## src/rtl/exception_ctrl_if.sv

```systemverilog
// Signal bundle between the main control FSM (master) and the exception
// sequencer (slave): requests, PC/EPC values, vector memory port, write ports.
interface exception_ctrl_if #(
    parameter int WIDTH   = 32,
    parameter int NUM_EXC = 3,
    parameter int CW      = (NUM_EXC > 1) ? $clog2(NUM_EXC) : 1
);
    logic [NUM_EXC-1:0] exc_req;
    logic               rte_req;
    logic [WIDTH-1:0]   pc;
    logic [WIDTH-1:0]   epc;
    logic [7:0]         mem_rdata;
    logic               busy;
    logic               done;
    logic [CW-1:0]      exc_code;
    logic [WIDTH-1:0]   mem_addr;
    logic               mem_rd;
    logic               epc_we;
    logic [WIDTH-1:0]   epc_wdata;
    logic               pc_we;
    logic [WIDTH-1:0]   pc_wdata;

    modport master (
        output exc_req, rte_req, pc, epc, mem_rdata,
        input  busy, done, exc_code, mem_addr, mem_rd,
               epc_we, epc_wdata, pc_we, pc_wdata
    );

    modport slave (
        input  exc_req, rte_req, pc, epc, mem_rdata,
        output busy, done, exc_code, mem_addr, mem_rd,
               epc_we, epc_wdata, pc_we, pc_wdata
    );
endinterface

```

## src/rtl/exception_ctrl.sv

```systemverilog
// Exception entry / RTE sequencer: saves PC-4 into EPC, fetches the handler
// byte from the vector table after MEM_LAT cycles and loads it into PC.
module exception_ctrl #(
    parameter int WIDTH    = 32,
    parameter int NUM_EXC  = 3,
    parameter int MEM_LAT  = 3,
    parameter int VEC_BASE = 253,
    parameter int CW       = (NUM_EXC > 1) ? $clog2(NUM_EXC) : 1
) (
    input  logic              clk,
    input  logic              reset,
    exception_ctrl_if.slave   bus
);
    localparam int CNTW = $clog2(MEM_LAT + 1);
    localparam logic [CNTW-1:0] CNT_LOAD = CNTW'(MEM_LAT - 1);
    localparam logic [CNTW-1:0] CNT_ONE  = CNTW'(1);

    typedef enum logic [2:0] {IDLE, SAVE, WAIT, LOAD, RESTORE} state_t;

    state_t           state;
    logic [CNTW-1:0]  cnt;
    logic [CW-1:0]    first_idx;
    logic             busy, done, mem_rd, epc_we, pc_we;
    logic [CW-1:0]    exc_code;
    logic [WIDTH-1:0] mem_addr, epc_wdata, pc_wdata;

    always_comb begin
        first_idx = '0;
        for (int unsigned i = NUM_EXC; i > 0; i--) begin
            if (bus.exc_req[i-1]) first_idx = CW'(i - 1);
        end
    end

    // Outputs are assigned for the state being entered, so each is a pure
    // register; mem_rdata is captured on the edge that enters LOAD.
    always_ff @(posedge clk or posedge reset) begin
        if (reset) begin
            state     <= IDLE;
            cnt       <= '0;
            exc_code  <= '0;
            busy      <= 1'b0;
            done      <= 1'b0;
            mem_rd    <= 1'b0;
            mem_addr  <= '0;
            epc_we    <= 1'b0;
            epc_wdata <= '0;
            pc_we     <= 1'b0;
            pc_wdata  <= '0;
        end else begin
            epc_we <= 1'b0;
            pc_we  <= 1'b0;
            done   <= 1'b0;
            unique case (state)
                IDLE: begin
                    if (|bus.exc_req) begin
                        state     <= SAVE;
                        exc_code  <= first_idx;
                        busy      <= 1'b1;
                        epc_we    <= 1'b1;
                        epc_wdata <= bus.pc - WIDTH'(4);
                        mem_rd    <= 1'b1;
                        mem_addr  <= WIDTH'(VEC_BASE) + WIDTH'(first_idx);
                    end else if (bus.rte_req) begin
                        state    <= RESTORE;
                        busy     <= 1'b1;
                        pc_we    <= 1'b1;
                        pc_wdata <= bus.epc;
                        done     <= 1'b1;
                    end
                end
                SAVE: begin
                    cnt <= CNT_LOAD;
                    if (MEM_LAT > 1) begin
                        state <= WAIT;
                    end else begin
                        state    <= LOAD;
                        pc_we    <= 1'b1;
                        pc_wdata <= WIDTH'(bus.mem_rdata);
                        done     <= 1'b1;
                    end
                end
                WAIT: begin
                    cnt <= cnt - CNT_ONE;
                    if (cnt == CNT_ONE) begin
                        state    <= LOAD;
                        pc_we    <= 1'b1;
                        pc_wdata <= WIDTH'(bus.mem_rdata);
                        done     <= 1'b1;
                    end
                end
                LOAD, RESTORE: begin
                    state  <= IDLE;
                    busy   <= 1'b0;
                    mem_rd <= 1'b0;
                end
                default: begin
                    state  <= IDLE;
                    busy   <= 1'b0;
                    mem_rd <= 1'b0;
                end
            endcase
        end
    end

    assign bus.busy      = busy;
    assign bus.done      = done;
    assign bus.exc_code  = exc_code;
    assign bus.mem_addr  = mem_addr;
    assign bus.mem_rd    = mem_rd;
    assign bus.epc_we    = epc_we;
    assign bus.epc_wdata = epc_wdata;
    assign bus.pc_we     = pc_we;
    assign bus.pc_wdata  = pc_wdata;
endmodule

```

## src/flat_wrapper.sv

```systemverilog
// flat-port wrapper written by rule: the top's interface ports become plain ports
module exception_ctrl_flat 
#(
    parameter int WIDTH    = 32,
    parameter int NUM_EXC  = 3,
    parameter int MEM_LAT  = 3,
    parameter int VEC_BASE = 253,
    parameter int CW       = (NUM_EXC > 1) ? $clog2(NUM_EXC) : 1
)
  (clk, reset, bus_exc_req, bus_rte_req, bus_pc, bus_epc, bus_mem_rdata, bus_busy, bus_done, bus_exc_code, bus_mem_addr, bus_mem_rd, bus_epc_we, bus_epc_wdata, bus_pc_we, bus_pc_wdata);
  exception_ctrl_if #(.WIDTH(WIDTH), .NUM_EXC(NUM_EXC), .CW(CW)) bus_i ();
  input  logic clk;
  input  logic reset;
  input wire logic [$bits(bus_i.exc_req)-1:0] bus_exc_req;
  input wire logic [$bits(bus_i.rte_req)-1:0] bus_rte_req;
  input wire logic [$bits(bus_i.pc)-1:0] bus_pc;
  input wire logic [$bits(bus_i.epc)-1:0] bus_epc;
  input wire logic [$bits(bus_i.mem_rdata)-1:0] bus_mem_rdata;
  output wire logic [$bits(bus_i.busy)-1:0] bus_busy;
  output wire logic [$bits(bus_i.done)-1:0] bus_done;
  output wire logic [$bits(bus_i.exc_code)-1:0] bus_exc_code;
  output wire logic [$bits(bus_i.mem_addr)-1:0] bus_mem_addr;
  output wire logic [$bits(bus_i.mem_rd)-1:0] bus_mem_rd;
  output wire logic [$bits(bus_i.epc_we)-1:0] bus_epc_we;
  output wire logic [$bits(bus_i.epc_wdata)-1:0] bus_epc_wdata;
  output wire logic [$bits(bus_i.pc_we)-1:0] bus_pc_we;
  output wire logic [$bits(bus_i.pc_wdata)-1:0] bus_pc_wdata;
  assign bus_i.exc_req = bus_exc_req;
  assign bus_i.rte_req = bus_rte_req;
  assign bus_i.pc = bus_pc;
  assign bus_i.epc = bus_epc;
  assign bus_i.mem_rdata = bus_mem_rdata;
  assign bus_busy = bus_i.busy;
  assign bus_done = bus_i.done;
  assign bus_exc_code = bus_i.exc_code;
  assign bus_mem_addr = bus_i.mem_addr;
  assign bus_mem_rd = bus_i.mem_rd;
  assign bus_epc_we = bus_i.epc_we;
  assign bus_epc_wdata = bus_i.epc_wdata;
  assign bus_pc_we = bus_i.pc_we;
  assign bus_pc_wdata = bus_i.pc_wdata;
  exception_ctrl #(.WIDTH(WIDTH), .NUM_EXC(NUM_EXC), .MEM_LAT(MEM_LAT), .VEC_BASE(VEC_BASE), .CW(CW)) u_core (.clk(clk), .reset(reset), .bus(bus_i));
endmodule
```

## config.mk

```make
export PLATFORM = ihp-sg13g2
export DESIGN_NAME = exception_ctrl_flat
export DESIGN_NICKNAME = d
export VERILOG_FILES = /design/src/rtl/exception_ctrl_if.sv /design/src/rtl/exception_ctrl.sv /design/src/flat_wrapper.sv
export SDC_FILE = /design/constraint.sdc
export NUM_CORES = 1
export LEC_CHECK = 0
export ABC_AREA = 1
export ABC_CLOCK_PERIOD_IN_PS = 2029
export BUFFER_PORTS_ARGS = -buffer_cell sg13g2_buf_2
export CORE_MARGIN = 22
export CORE_UTILIZATION = 40
export DETAILED_ROUTE_END_ITERATION = 16
export GPL_ROUTABILITY_DRIVEN = 0
export PLACE_DENSITY = 0.74
export SYNTH_ARGS = -nofsm -noshare
export SYNTH_HDL_FRONTEND = slang
export SYNTH_SLANG_ARGS = --single-unit
```

## constraint.sdc

```tcl
create_clock -name clk -period 2.03 [get_ports clk]
set_input_delay 0.3045 -clock clk [delete_from_list [all_inputs] [get_ports clk]]
set_output_delay 0.3045 -clock clk [all_outputs]
set_load 0.05 [all_outputs]
```

==> metrics.yaml <==
grt:
  grt.total_usage_pct: 7.276
  grt_overflow_total: 0
  grt_antenna_before_repair: 0
  first_global_vias: 3575
  largest_net_degree_at_the_start_of_global_routing: 17
  grt_pass1_wl_mm: 24.62
clock_network:
  cts_max_level: 4
  postCtsSetupBuffers: 0
  cts_buffer_depth: 2
  cts_resized: 0
  clock_tree.root_cell: "buf_4"
  cts_tree: "done"
  clock_latency_ps: 330
  cts_hold_repair.buffers: 0
  numCtsBuffers: 17
  clkSinkCount: 78
  clkSlewWorstSetupHoldPaths_ps: 30
yosys:
  yosys_warnings: 1
  avgSynthCellArea_um2: 15.47
  cells_after_synthesis: 439
  synth-seq-cells: 78
  synth_cell_types: 27
  ys_top_cells_by_area: "dfrbpq_1, o21ai_1, inv_1"
  seq_area_frac_synth_pct: 56.25
  netlist.area_leader.share_pct: 56.25
  synthDominantAreaCellType: "dfrbpq_1"
  syn_area_mm2: 0.006793
setup_path:
  endpoint_kind: "flop"
  worst_path_max_delay_cell: "dfrbpq_1"
  crit_path_max_incr_delay_ps: 200
  worstPathBufferInverterCount: 4
  cp_data_required_time_ps: 2230
  timing.critical_path.from_type: "flop"
  cp_cell_sequence: "nor2_1 > nand2_1 > inv_1 > o21ai_1 > o21ai_1 > nor4_1 > buf_1 > buf_1 > buf_1 > nand3_1 > o21ai_1"
  reg2reg_to: "u_core.bus.pc_wdata[14]$_DFFE_PP0P_"
  criticalPathCategory: "reg2reg"
  rrSetupSlack_ps: 520
  path_delay_family: "buffers and inverters"
  timing.rr.start: "u_core.state[0]$_DFFE_PP0P_"
  r2r.worst_path.cells: 11
  arrival_ps: 1700
  crit_fanout: 8
placed_design:
  dp.cells: 612
  placement.setup.worst_slack_ps: 270.7
  dp.final_hpwl_mm: 13.95
  port_buffers: 156
  dpl_cell_area_mm2: 0.008330
routing:
  detail_route.drc_violations: 0
  wirelength_mm: 16.62
  length_of_the_first_detailed_routing_pass_in_iterations: 4
  dr_total_vias: 3402
  post_drt_via_cell_ratio: 5.391
  wire_per_inst_um: 26.34
  ant_nets: 0
  dr.first_iter.drc_count: 120
sta:
  drv_slew: 0
  worst_pin_slew_ps: 286.8
  max_freq_mhz: 663.4
  finalWorstPathRequiredPeriod_ps: 1507
  grt_setup_unrepaired: "no"
  slew_headroom_pct: 88.56
  timing.final.crit_share_pct: 74.25
  final-hold-violation-count: 0
  final-setup-viol-count: 0
  fin_worst_skew_ps: 4.540
  pins_over_their_fanout_limit: 1
  fin_tns_setup_ps: 0
  timing.final.ws_setup_ps: 522.7
hold_path:
  whs_path_depth: 3
  min_from: "bus_epc[13]"
  worstHoldEndpoint: "u_core.bus.pc_wdata[13]$_DFFE_PP0P_"
  hold_path_class: "in2reg"
finish:
  layout.core_utilization_pct: 52.24
  diodes: 0
  multiInputGateArea_mm2: 0.002248
  drive_gt1_share_pct: 28.68
  syn_to_final_growth_pct: 28.55
  final_common_cell: "buf_2"
  finish.cell_count_without_fillers: 631
  final_cell_mix: "buf_2, dfrbpq_1, inv_1"
  finish.instance_area_mm2: 0.008733
  layout.nets: 709
  fill_cells: 966
  register_area_mm2: 0.003821
floorplanning:
  placementRows: 34
  die_w_um: 174.3
  ios: 181
  std_cell_core_area_mm2: 0.01672
  fp.dieH_um: 174.3
  start_util_pct: 40.63
  num_tap_cells: 0
  floorplan.die_area_mm2: 0.03039
status:
  failed_checks: "max-fanout violations"
  run_status: "complete, but fails checks"
power_and_ir_drop:
  power_density_mw_per_mm2: 826.9
  p_leak_nw: 549.5
  irDropWorstVdd_v: 0.008249
job:
  cap_viol_max_count: 0
[cell usage after synthesis]
library cell and count:
nand3b_1 2, nor2b_1 3, tielo 1, buf_2 1, nand2_2 1, or2_2 1
nor3_2 2, nand3_1 32, nand2_1 28, nor3_1 4, mux2_1 2, inv_1 66
dfrbpq_1 78, a21oi_1 31, xor2_1 2, xnor2_1 3, nor4_1 3, buf_1 48
nand2b_1 16, nor2_1 36, a21o_1 9, a21oi_2 1, nor2_2 3, nand4_1 2
a22oi_1 10, o21ai_1 53, and2_1 1
[worst reg2reg max path, stage delays in order (launching register included)]
cell and delay [ps]:
dfrbpq_1 200, nor2_1 50, nand2_1 110, inv_1 60, o21ai_1 70, o21ai_1 70, nor4_1 140, buf_1 150
buf_1 180, buf_1 190, nand3_1 110, o21ai_1 50
[routing by layer]
layer   track usage [%]  routed length, µm
Metal2            16.08               7907
Metal3            13.28               8563
Metal4                0                149
Metal5                0                  0
[area by class of cell]
type                            count  area share, %
Clock buffer                       17          4.488
Clock inverter                      2         0.1247
Inverter                           66          4.114
Multi-Input combinational cell    245          25.74
Sequential cell                    78          43.76
Tie cell                           24          1.995
Timing Repair Buffer              199          19.78
[stage by stage]
stage,power [mW],hold WS (ps)
5_1_grt,7.593,121.7
6_report,7.221,146.0
3_5_place_dp,6.265,283.5
2_1_floorplan,5.305,264.9
4_1_cts,7.279,125.9
3_3_place_gp,6.197,276.7
[worst max-delay path by stage]
stage	from	end	slack (ps)	cells past startpoint
3_3_place_gp	bus_pc[3]	u_core.bus.epc_wdata[21]$_DFFE_PP0P_	370	9
5_1_grt	u_core.state[0]$_DFFE_PP0P_	u_core.bus.pc_wdata[14]$_DFFE_PP0P_	320	11
2_1_floorplan	reset	u_core.bus.busy$_DFFE_PP0P_	160	1
6_report	u_core.state[0]$_DFFE_PP0P_	u_core.bus.pc_wdata[14]$_DFFE_PP0P_	520	11
3_5_place_dp	bus_pc[3]	u_core.bus.epc_wdata[22]$_DFFE_PP0P_	270	9
4_1_cts	u_core.state[2]$_DFFE_PP0P_	u_core.bus.pc_wdata[11]$_DFFE_PP0P_	530	11
[cells by family after synthesis]
family | after synthesis | share of synthesized area, %
AOI/OAI and AO/OA | 104 | 14.71
xor gates and xnor gates | 5 | 1.068
buffers and inverters | 115 | 10.55
DFF | 78 | 56.25
muxes | 2 | 0.5342
other | 1 | 0.1068
and+or+nand+nor | 134 | 16.77
[power breakdown]
part           total [mW]  switching [mW]  internal (mW)
combinational        2.94            2.11          0.832
sequential           3.29           0.218           3.07
clock               0.992           0.396          0.596
[flip-flops by register name (all words and copies together) (netlist names)]
register              count
u_core.bus.exc_code       2
u_core.bus.mem_addr       3
u_core.bus.done           1
u_core.bus.busy           1
u_core.bus.pc_wdata      32
u_core.bus.epc_we         1
u_core.cnt                2
u_core.state              3
u_core.bus.epc_wdata     32
u_core.bus.mem_rd         1
(Power assumes the default switching activity.)
